[src/rtl/muldiv_ctrl_pkg.sv]
// Shared definitions for the EXE-stage multiply/divide sequencer:
// FSM state codes, operation kinds and the divide-by-zero LO fill.
package muldiv_ctrl_pkg;

    // Default datapath geometry for the 32-bit MIPS core.
    localparam int DEF_WIDTH = 32;
    localparam int DEF_CNT_W = 6;

    // Sequencer states: wait for work, iterate, then sign-fix and write HI/LO.
    typedef enum logic [1:0] {
        S_IDLE = 2'd0,
        S_CALC = 2'd1,
        S_FIX  = 2'd2
    } state_e;

    // Operation kind latched at acceptance.
    typedef enum logic {
        OP_MULT = 1'b0,
        OP_DIV  = 1'b1
    } op_e;

    // Fill bit replicated across LO when the divisor is zero (LO = all ones).
    localparam logic DIV0_LO = 1'b1;

endpackage

[src/rtl/muldiv_iter.sv]
// One-step unsigned datapath for the multiply/divide unit.
// Holds the 2*WIDTH+1-bit accumulator and the fixed operand
// (multiplicand for mult, divisor for div). Each enabled cycle performs
// one shift-add (mult) or one restoring shift-subtract (div) step.
//
// Accumulator layout: [2W] guard bit, [2W-1:W] upper half
// (partial product / partial remainder), [W-1:0] lower half
// (multiplier being consumed / dividend being consumed and quotient bits).
module muldiv_iter
    import muldiv_ctrl_pkg::*;
#(
    parameter int WIDTH = DEF_WIDTH
) (
    input  logic                 clk,
    input  logic                 rst,
    input  logic                 load,
    input  logic                 en,
    input  logic                 div_mode,
    input  logic [WIDTH-1:0]     load_lo,
    input  logic [WIDTH-1:0]     load_opnd,
    output logic [2*WIDTH-1:0]   result
);

    logic [2*WIDTH:0] acc_q;
    logic [2*WIDTH:0] step_nxt;
    logic [WIDTH-1:0] opnd_q;
    logic [WIDTH:0]   upper_sum;
    logic [2*WIDTH:0] shifted;
    logic [WIDTH:0]   trial;

    // Compute the accumulator value after one mult or div iteration.
    always_comb begin
        upper_sum = '0;
        shifted   = '0;
        trial     = '0;
        step_nxt  = acc_q;
        if (!div_mode) begin
            // Add the multiplicand when the current multiplier bit is set,
            // keeping the carry in the guard bit, then shift everything right.
            upper_sum = {acc_q[2*WIDTH], acc_q[2*WIDTH-1:WIDTH]}
                      + (acc_q[0] ? {1'b0, opnd_q} : {(WIDTH+1){1'b0}});
            step_nxt  = {upper_sum, acc_q[WIDTH-1:0]} >> 1;
        end else begin
            // Shift the next dividend bit into the partial remainder and try
            // subtracting the divisor; a clear borrow bit means it fitted.
            shifted = {acc_q[2*WIDTH-1:0], 1'b0};
            trial   = shifted[2*WIDTH:WIDTH] - {1'b0, opnd_q};
            if (!trial[WIDTH]) begin
                step_nxt = {trial, shifted[WIDTH-1:1], 1'b1};
            end else begin
                step_nxt = shifted;
            end
        end
    end

    // Accumulator and operand registers: load on acceptance, step when enabled.
    always_ff @(posedge clk) begin
        if (!rst) begin
            acc_q  <= '0;
            opnd_q <= '0;
        end else if (load) begin
            acc_q  <= {{(WIDTH+1){1'b0}}, load_lo};
            opnd_q <= load_opnd;
        end else if (en) begin
            acc_q  <= step_nxt;
        end
    end

    // The guard bit is always zero once an iteration completes.
    assign result = acc_q[2*WIDTH-1:0];

endmodule

[src/rtl/muldiv_ctrl.sv]
// Sequencer for the iterative multiply/divide unit in the EXE stage.
// Accepts signed mult/div, runs WIDTH datapath iterations in muldiv_iter
// on operand magnitudes, applies the sign fix-up, and owns HI/LO.
// Requests that cannot be served yet (new op, mfhi, mflo) stall the front
// of the pipeline until the unit is idle again.
module muldiv_ctrl
    import muldiv_ctrl_pkg::*;
#(
    parameter int WIDTH = DEF_WIDTH,
    parameter int CNT_W = DEF_CNT_W
) (
    input  logic             clk,
    input  logic             rst,
    input  logic             start_mult,
    input  logic             start_div,
    input  logic [WIDTH-1:0] op_a,
    input  logic [WIDTH-1:0] op_b,
    input  logic             rd_hi,
    input  logic             rd_lo,
    input  logic             flush,
    output logic             stall,
    output logic             busy,
    output logic             done,
    output logic [WIDTH-1:0] hi_out,
    output logic [WIDTH-1:0] lo_out
);

    state_e               state;
    state_e               state_nxt;
    op_e                  op_q;
    op_e                  op_sel;
    logic                 a_neg_q;
    logic                 b_neg_q;
    logic                 b_zero_q;
    logic [CNT_W-1:0]     cnt_q;
    logic                 last_iter;
    logic                 accept;
    logic                 iter_en;
    logic                 write_en;
    logic [WIDTH-1:0]     mag_a;
    logic [WIDTH-1:0]     mag_b;
    logic [WIDTH-1:0]     load_lo;
    logic [WIDTH-1:0]     load_opnd;
    logic [2*WIDTH-1:0]   result;
    logic [2*WIDTH-1:0]   prod_fix;
    logic [WIDTH-1:0]     quo;
    logic [WIDTH-1:0]     rem;
    logic [WIDTH-1:0]     hi_q;
    logic [WIDTH-1:0]     lo_q;
    logic [WIDTH-1:0]     hi_d;
    logic [WIDTH-1:0]     lo_d;

    // Two's complement magnitude; the most negative value maps to itself,
    // which is the correct unsigned magnitude.
    function automatic logic [WIDTH-1:0] magnitude(input logic [WIDTH-1:0] v);
        return v[WIDTH-1] ? -v : v;
    endfunction

    assign mag_a  = magnitude(op_a);
    assign mag_b  = magnitude(op_b);

    // Simultaneous mult and div is an illegal encoding; mult takes priority.
    assign op_sel = start_mult ? OP_MULT : OP_DIV;

    // Mult consumes the multiplier from the low half and adds the multiplicand;
    // div consumes the dividend from the low half and subtracts the divisor.
    assign load_lo   = (op_sel == OP_MULT) ? mag_b : mag_a;
    assign load_opnd = (op_sel == OP_MULT) ? mag_a : mag_b;

    assign last_iter = (cnt_q == CNT_W'(WIDTH - 1));

    // Next-state and control strobes for the IDLE -> CALC -> FIX loop.
    always_comb begin
        state_nxt = state;
        accept    = 1'b0;
        iter_en   = 1'b0;
        write_en  = 1'b0;
        case (state)
            S_IDLE: begin
                if ((start_mult || start_div) && !flush) begin
                    accept    = 1'b1;
                    state_nxt = S_CALC;
                end
            end
            S_CALC: begin
                if (flush) begin
                    state_nxt = S_IDLE;
                end else begin
                    iter_en = 1'b1;
                    if (last_iter) begin
                        state_nxt = S_FIX;
                    end
                end
            end
            S_FIX: begin
                write_en  = 1'b1;
                state_nxt = S_IDLE;
            end
            default: begin
                state_nxt = S_IDLE;
            end
        endcase
    end

    // State register.
    always_ff @(posedge clk) begin
        if (!rst) begin
            state <= S_IDLE;
        end else begin
            state <= state_nxt;
        end
    end

    // Latch operand signs and op kind on acceptance and count iterations.
    always_ff @(posedge clk) begin
        if (!rst) begin
            cnt_q    <= '0;
            op_q     <= OP_MULT;
            a_neg_q  <= 1'b0;
            b_neg_q  <= 1'b0;
            b_zero_q <= 1'b0;
        end else if (accept) begin
            cnt_q    <= '0;
            op_q     <= op_sel;
            a_neg_q  <= op_a[WIDTH-1];
            b_neg_q  <= op_b[WIDTH-1];
            b_zero_q <= (op_b == '0);
        end else if (iter_en) begin
            cnt_q    <= cnt_q + CNT_W'(1);
        end
    end

    muldiv_iter #(
        .WIDTH     (WIDTH)
    ) u_iter (
        .clk       (clk),
        .rst       (rst),
        .load      (accept),
        .en        (iter_en),
        .div_mode  (op_q == OP_DIV),
        .load_lo   (load_lo),
        .load_opnd (load_opnd),
        .result    (result)
    );

    assign quo      = result[WIDTH-1:0];
    assign rem      = result[2*WIDTH-1:WIDTH];
    assign prod_fix = (a_neg_q ^ b_neg_q) ? -result : result;

    // Sign fix-up of the unsigned result into the values written to HI/LO.
    // A zero divisor never fails the trial subtract, so the remainder field
    // ends up holding |op_a| and the dividend-sign fix reproduces op_a in HI.
    always_comb begin
        hi_d = hi_q;
        lo_d = lo_q;
        if (op_q == OP_MULT) begin
            hi_d = prod_fix[2*WIDTH-1:WIDTH];
            lo_d = prod_fix[WIDTH-1:0];
        end else begin
            hi_d = a_neg_q ? -rem : rem;
            if (b_zero_q) begin
                lo_d = {WIDTH{DIV0_LO}};
            end else begin
                lo_d = (a_neg_q ^ b_neg_q) ? -quo : quo;
            end
        end
    end

    // HI/LO are written only in the FIX cycle, so an aborted op leaves them alone.
    always_ff @(posedge clk) begin
        if (!rst) begin
            hi_q <= '0;
            lo_q <= '0;
        end else if (write_en) begin
            hi_q <= hi_d;
            lo_q <= lo_d;
        end
    end

    assign busy   = (state != S_IDLE);
    assign done   = (state == S_FIX);
    assign stall  = busy & (start_mult | start_div | rd_hi | rd_lo) & ~flush;
    assign hi_out = hi_q;
    assign lo_out = lo_q;

endmodule

[config.mk]
export PLATFORM = ihp-sg13g2
export DESIGN_NAME = muldiv_ctrl
export DESIGN_NICKNAME = d
export VERILOG_FILES = /design/src/rtl/muldiv_ctrl_pkg.sv /design/src/rtl/muldiv_iter.sv /design/src/rtl/muldiv_ctrl.sv
export SDC_FILE = /design/constraint.sdc
export NUM_CORES = 1
export LEC_CHECK = 0
export BUFFER_PORTS_ARGS = -buffer_cell sg13g2_buf_2
export CORE_UTILIZATION = 30
export CTS_CLUSTER_SIZE = 4
export DETAILED_ROUTE_END_ITERATION = 16
export HOLD_SLACK_MARGIN = 0.02
export SETUP_SLACK_MARGIN = 0.2
export SYNTH_ARGS = -nofsm -noshare
export SYNTH_HDL_FRONTEND = slang
export SYNTH_SLANG_ARGS = --single-unit
export TNS_END_PERCENT = 50
[constraint.sdc]
create_clock -name clk -period 2.6 [get_ports clk]
set_input_delay 0.26 -clock clk [delete_from_list [all_inputs] [get_ports clk]]
set_output_delay 0.26 -clock clk [all_outputs]
set_load 0.03 [all_outputs]
==> qor.json, run 1 <==
{
  "routing": {
    "route.vias.total": 17246,
    "routed-wl-metal3_mm": 34.32,
    "postRouteAntennaNets": 0,
    "drt_wl_total_mm": 78.16,
    "detail_route.vias_per_cell": 5.842,
    "routed_wire_length_per_instance_um": 26.48,
    "drc_errors": 0,
    "detailedRoute.firstIterationViolations": 1020,
    "wl_metal4_mm": 4.493,
    "drt_pre_antenna_iters": 5,
    "detail_route.wirelength.metal2_mm": 39.23
  },
  "placement": {
    "gpl.final_weighted_congestion": 0.5068,
    "detailedPlacementHpwl_mm": 61.09,
    "placed_cells": 2738,
    "placement.io_buffers": 137,
    "post_dp_cell_area_um2": 31900,
    "dp_worst_setup_slack_ns": -0.3050
  },
  "setup_path": {
    "critical_path.startpoint": "u_iter.opnd_q[15]",
    "reg2reg_from": "u_iter.opnd_q[15]",
    "timing.reg2reg.setup_slack_ns": -0.55,
    "timing.critical_path.slowest_stage_cell": "sg13g2_dfrbpq_2",
    "crit_path_frequent_cell": "sg13g2_buf_1",
    "worstPathArrival_ns": 3.31,
    "critical_path.endpoint_type": "register",
    "capturing_point_of_the_worst_reg2reg_path": "u_iter.acc_q[55]",
    "critical_path.top_delay_family": "buffers and inverters",
    "critical_path.max_fanout": 4,
    "reg2reg_depth": 33,
    "critical_path.endpoint": "u_iter.acc_q[55]",
    "timing.critical_path.from_type": "register",
    "max_stage_delay_ns": 0.20,
    "cp.depth": 33,
    "critPathRequiredTime_ns": 2.76,
    "path_buf_inv": 24,
    "worst-setup-path-type": "register to register"
  },
  "logic_synthesis": {
    "ys.flop_type": "sg13g2_dfrbpq_1",
    "avgSynthCellArea_um2": 12.45,
    "yosys.cell_types.count": 38,
    "netlist_instances": 2278,
    "yosys_register_bits": 173,
    "synth-warning-count": 1,
    "synth-seq-area-share_pct": 29.87,
    "synth_area_um2": 28370
  },
  "timing": {
    "slew_headroom_pct": 77.44,
    "final-setup-viol-count": 72,
    "postLayoutSetupSlackWorst_ns": -0.5452,
    "finalHoldViolations": 0,
    "drv_fanout": 1,
    "unrepaired_setup_endpoints_after_global_routing": "yes",
    "whs_ns": 0.1938,
    "clock_skew_ns": 0.01051,
    "fmax_ghz": 0.3179,
    "finalWorstPathRequiredPeriod_ns": 3.145,
    "post-route-period-util_pct": 121.0,
    "worst-slew-pin-transition_ns": 0.5657,
    "slew_violations": 0,
    "setup_total_negative_slack_ns": -15.90
  },
  "clock_network": {
    "cts_tree": "built",
    "h-tree-depth": 5,
    "cts.path.max_buffers": 3,
    "cts-buffers-inserted": 49,
    "clkLatencyLatePin_ns": 0.30,
    "cts_num_sinks": 173,
    "worst_setup_hold_path_clk_slew_ns": 0.02,
    "ctsRootBufferMaster": "sg13g2_buf_16"
  },
  "global_routing": {
    "grt_start_max_net_pins": 17,
    "grt.overflow.total": 0,
    "antenna_found_initial": 0,
    "grt_pass1_vias": 16720,
    "grt_first_pass_wirelength_mm": 117.2,
    "gr-usage-all-layers_pct": 8.501
  },
  "cells_and_area": {
    "area_growth_syn_to_layout_pct": 27.30,
    "post_layout_nonfiller_instances": 2952,
    "design.final.nets": 3012,
    "fraction_of_layout_cells_with_a_size_suffix_above_1_pct": 13.18,
    "final_cell_mix": "474 x sg13g2_buf_1, 285 x sg13g2_o21ai_1, 282 x sg13g2_nand2_1, 208 x sg13g2_a21oi_1",
    "layout_commonest_cell": "sg13g2_buf_1",
    "finish.utilization_pct": 38.88,
    "antenna_cells": 0,
    "fin_area_um2": 36120
  },
  "power": {
    "clock_power_share_pct": 41.4,
    "pwr-share-seq_pct": 40.5,
    "power.combinational.fraction_pct": 18.1,
    "powerDensity_nw_per_um2": 258.2,
    "power.internal_mw": 7.193,
    "peakVddDrop_mv": 10.43,
    "design_power_total_mw": 9.327,
    "power_switching_share_pct": 22.85,
    "total_switching_power_mw": 2.131,
    "p_leak_nw": 3717
  },
  "die": {
    "ioPinCount": 138,
    "floorplan.initialDensity_pct": 30.54,
    "fp.dieArea_um2": 117300,
    "row_count": 80,
    "floorplan.core_area_um2": 92900,
    "die_x_um": 342.5,
    "die_height_um": 342.5,
    "n_taps": 0
  },
  "job": {
    "max_cap_viols": 0
  },
  "min_path": {
    "holdCritStartpoint": "rst",
    "hold_path.class": "input port to register",
    "hold_path_depth": 3
  },
  "status": {
    "result_of_the_run": "complete, but fails checks",
    "failing_checks": "max-fanout violations, negative setup slack"
  }
}
## sequential cells by signal (all words and copies together) (netlist names)
signal	count
a_neg_q	1
b_neg_q	1
b_zero_q	1
cnt_q	6
hi_out	32
lo_out	32
op_q	1
state	2
u_iter.acc_q	65
u_iter.opnd_q	32
## worst reg2reg max path: cells and delay by family, from the launching register on
family                    cells  stage delay, ns
buffers and inverters        24            1.73
and+or+nand+nor               5            0.52
AOI/OAI and AO/OA             3            0.43
DFF                           1            0.20
xor gates and xnor gates      1            0.13
## power by group through the flow
stage / logic, mW / clock network, mW / registers [mW]
after global routing: 1.84 / 4.01 / 3.79
after detailed placement: 1.38 / 0 / 3.80
after floorplan: 0.998 / 0 / 3.75
after global placement: 1.37 / 0 / 3.80
final: 1.69 / 3.86 / 3.78
after CTS: 1.55 / 3.89 / 3.78
## timing repair
item                                    4_1_cts  5_1_grt
setup buffers                               131       21
cloned                                        0        0
pin swaps                                    87       63
resized for setup                            84       83
endpoints found under the setup margin       75       90
hold buffers                                  0        0
## Yosys cell counts, types with 8 or more instances
cell	n	share of area [%]
sg13g2_a21o_1	24	1.1
sg13g2_a21oi_1	222	7.1
sg13g2_a221oi_1	26	1.3
sg13g2_a22oi_1	46	1.8
sg13g2_and2_1	44	1.4
sg13g2_buf_1	233	6.0
sg13g2_buf_2	20	0.64
sg13g2_buf_4	18	0.92
sg13g2_dfrbpq_1	173	30
sg13g2_inv_1	78	1.5
sg13g2_mux2_1	31	2.0
sg13g2_nand2_1	298	7.6
sg13g2_nand2b_1	59	1.9
sg13g2_nand3_1	49	1.6
sg13g2_nand3b_1	18	0.81
sg13g2_nand4_1	15	0.58
sg13g2_nor2_1	218	5.6
sg13g2_nor2b_1	43	1.4
sg13g2_nor3_1	50	1.6
sg13g2_nor4_1	15	0.58
sg13g2_o21ai_1	285	9.1
sg13g2_or2_1	21	0.67
sg13g2_or3_1	12	0.54
sg13g2_or4_1	8	0.41
sg13g2_xnor2_1	160	8.2
sg13g2_xor2_1	74	3.8
## cell families (layout without fill, tap and decap cells)
logic type / Yosys count / in the layout / share of synthesized area (%)
compound gates: 604 / 604 / 20.43
other cells: 1 / 173 / 0.02558
buf+inv: 355 / 857 / 9.433
simple gates: 880 / 880 / 26.29
mux: 31 / 31 / 1.983
flops: 173 / 173 / 29.87
xor+xnor: 234 / 234 / 11.97
## worst min path at each step
stage	endpoint	slack, ns
6_report	lo_out[29]	0.19
3_5_place_dp	hi_out[30]	0.28
2_1_floorplan	state[1]	0.27
4_1_cts	lo_out[29]	0.14
5_1_grt	lo_out[29]	0.16
3_3_place_gp	hi_out[20]	0.27
## area by class of cell
type                    count  area (µm²)
fillers                  6070       56780
multi-input cells        1749       17530
flip-flops and latches    173        8497
repair buffers            714        6087
clock buffers              49        2223
tie cells                 173        1256
inverters                  81       453.6
clock inverters            13       70.76
## per-layer routing
metal   part of all wire, %  vias up  GRT usage [%]
Metal4                  5.7       15         0.6215
Metal3                   44      626          13.74
Metal1                    -     8864              -
Metal5                 0.14        -              0
Metal2                   50     7741          20.28
Power figures use the tool's default switching activity.
==> run 2: changes to the inputs <==
Settings changed: CORE_ASPECT_RATIO set to 0.8.
==> qor.json, run 2 (synthesis gave the netlist of run 1 again) <==
{
  "status": {
    "result_of_the_run": "complete, but fails checks",
    "failing_checks": "max-fanout violations, negative setup slack"
  },
  "job": {
    "max_cap_viols": 0
  },
  "setup_path": {
    "reg2reg_depth": 21,
    "critPathRequiredTime_ns": 2.78,
    "worstPathArrival_ns": 3.17,
    "reg2reg_from": "u_iter.acc_q[39]",
    "critical_path.cell_chain": "nor2b_2 -> or4_1 -> nand3_1 -> a221oi_1 -> a21o_1 -> buf_1 -> nand4_1 -> a221oi_1 -> a21o_1 -> a221oi_1 -> buf_2 -> o21ai_1 -> o21ai_1 -> xnor2_1 -> buf_8 -> buf_16 -> buf_8 -> buf_8 -> nand3b_1 -> xor2_1 -> a21oi_1",
    "capturing_point_of_the_worst_reg2reg_path": "u_iter.acc_q[52]",
    "timing.reg2reg.setup_slack_ns": -0.39,
    "critical_path.max_fanout": 6,
    "timing.critical_path.from_type": "register",
    "max_stage_delay_ns": 0.31,
    "critical_path.endpoint_type": "register",
    "timing.critical_path.slowest_stage_cell": "sg13g2_a221oi_1",
    "worst-setup-path-type": "register to register"
  },
  "die": {
    "n_taps": 0,
    "die_x_um": 378.8,
    "floorplan.core_area_um2": 93410,
    "fp.dieArea_um2": 117500,
    "ioPinCount": 138,
    "floorplan.initialDensity_pct": 30.37,
    "die_height_um": 310.1,
    "row_count": 72
  },
  "cells_and_area": {
    "design.final.nets": 2941,
    "max_ffs_per_register": 65,
    "layout.filler_cells": 6089,
    "post_layout_nonfiller_instances": 2881,
    "area_growth_syn_to_layout_pct": 25.90,
    "layout_commonest_cell": "sg13g2_buf_1",
    "fraction_of_layout_cells_with_a_size_suffix_above_1_pct": 13.40,
    "register_with_the_most_flip_flops": "u_iter.acc_q",
    "antenna_cells": 0,
    "final_cell_mix": "410 x sg13g2_buf_1, 285 x sg13g2_nand2_1, 285 x sg13g2_o21ai_1, 204 x sg13g2_nor2_1, 201 x sg13g2_a21oi_1"
  },
  "clock_network": {
    "worst_setup_hold_path_clk_slew_ns": 0.02,
    "h-tree-depth": 5,
    "clkLatencyLatePin_ns": 0.31,
    "cts_num_sinks": 173,
    "cts_hold_repair.buffers": 0,
    "cts.path.max_buffers": 3,
    "ctsRootBufferMaster": "sg13g2_buf_16",
    "cts_tree": "built",
    "cts-buffers-inserted": 49
  },
  "routing": {
    "routed-wl-metal3_mm": 35.45,
    "detailedRoute.firstIterationViolations": 978,
    "detail_route.wirelength.metal2_mm": 38.33,
    "postRouteAntennaNets": 0,
    "detail_route.vias_per_cell": 5.851,
    "routed_wire_length_per_instance_um": 26.73,
    "wl_metal4_mm": 3.081,
    "drc_errors": 0,
    "route.vias.total": 16856,
    "drt_pre_antenna_iters": 5,
    "drt_wl_total_mm": 77.00
  },
  "timing": {
    "worst-slew-pin-transition_ns": 0.6286,
    "slew_headroom_pct": 74.93,
    "postLayoutSetupSlackWorst_ns": -0.3896,
    "fmax_ghz": 0.3345,
    "unrepaired_setup_endpoints_after_global_routing": "yes",
    "clock_skew_ns": 0.02639,
    "post-route-period-util_pct": 115.0,
    "whs_ns": 0.1991,
    "finalHoldViolations": 0,
    "finalWorstPathRequiredPeriod_ns": 2.990,
    "setup_total_negative_slack_ns": -13.64,
    "slew_violations": 0,
    "final-setup-viol-count": 70,
    "drv_fanout": 1
  },
  "min_path": {
    "holdCritStartpoint": "rst",
    "hold_path_depth": 3,
    "hold_path.class": "input port to register",
    "hold_path_end": "hi_out[8]"
  },
  "global_routing": {
    "grt_start_max_net_pins": 17,
    "gr-usage-all-layers_pct": 8.315,
    "antenna_found_initial": 0,
    "grt_pass1_vias": 16761,
    "grt_first_pass_wirelength_mm": 115.7,
    "grt.overflow.total": 0
  },
  "power": {
    "design_power_total_mw": 9.363,
    "peakVddDrop_mv": 7.127,
    "p_leak_nw": 3782,
    "powerDensity_nw_per_um2": 262.1
  },
  "placement": {
    "gpl.final_weighted_congestion": 0.5029,
    "placement.io_buffers": 137,
    "dp_worst_setup_slack_ns": -0.3953,
    "placed_cells": 2732,
    "detailedPlacementHpwl_mm": 61.16
  }
}
[run 2: cell count changes in the layout (fill, tap and decap cells not counted), sizes merged]
cell  change
buf      -71
[run 2: power by group]
part | switching [mW] | internal, mW | total (mW)
logic | 0.963 | 0.752 | 1.72
registers | 0.0588 | 3.72 | 3.78
clock network | 1.12 | 2.74 | 3.87
[run 2: worst max-delay path: cells and delay by family, from the launching register on]
kind	cells	cell delay (ns)
compound gates	8	1.33
xor+xnor	2	0.30
buf+inv	6	0.56
flops	1	0.18
simple gates	5	0.51
[run 2: worst max-delay path by stage]
stage,startpoint,end,slack [ns],cells past startpoint
3_3_place_gp,u_iter.acc_q[33],u_iter.acc_q[63],-0.31,17
6_report,u_iter.acc_q[39],u_iter.acc_q[52],-0.39,21
3_5_place_dp,u_iter.opnd_q[15],u_iter.acc_q[52],-0.40,19
5_1_grt,u_iter.opnd_q[9],u_iter.acc_q[43],-0.50,20
2_1_floorplan,u_iter.acc_q[40],u_iter.acc_q[38],-0.05,21
4_1_cts,u_iter.acc_q[45],u_iter.acc_q[46],-0.18,21
[run 2: final cells by class]
cell class                      instances  area [µm²]  share of cell area [%]
Sequential cell                       173        8493                   23.78
Tie cell                              173        1256                   3.515
Timing Repair Buffer                  643        5646                   15.81
Multi-Input combinational cell       1749       17580                   49.22
Clock inverter                         13       70.76                  0.1981
Clock buffer                           49        2223                   6.222
Inverter                               81       451.8                   1.265
[run 2: what timing repair did]
| item | 4_1_cts | 5_1_grt |
|---|---|---|
| setup buffers | 69 | 18 |
| gates resized for setup | 92 | 81 |
| gates cloned | 0 | 0 |
| pin swaps | 86 | 65 |
| hold endpoints to repair | 0 | 0 |
| setup endpoints to repair | 76 | 93 |
[run 2: stage by stage]
| step | util, % | instance area (µm²) |
|---|---|---|
| 6_report | 38.24 | 35720 |
| 5_1_grt | 38.24 | 35720 |
| 4_1_cts | 37.67 | 35180 |
| 3_5_place_dp | 34.14 | 31890 |
| 3_3_place_gp | 34.14 | 31890 |
| 2_1_floorplan | - | 29710 |
[run 2: layer usage]
metal / up-vias / part of all wire, % / global-route usage, %
Metal2: 7688 / 50 / 19.13
Metal5: - / 0.18 / 0.02906
Metal4: 8 / 4.0 / 0.2511
Metal1: 8709 / - / -
Metal3: 451 / 46 / 14.24
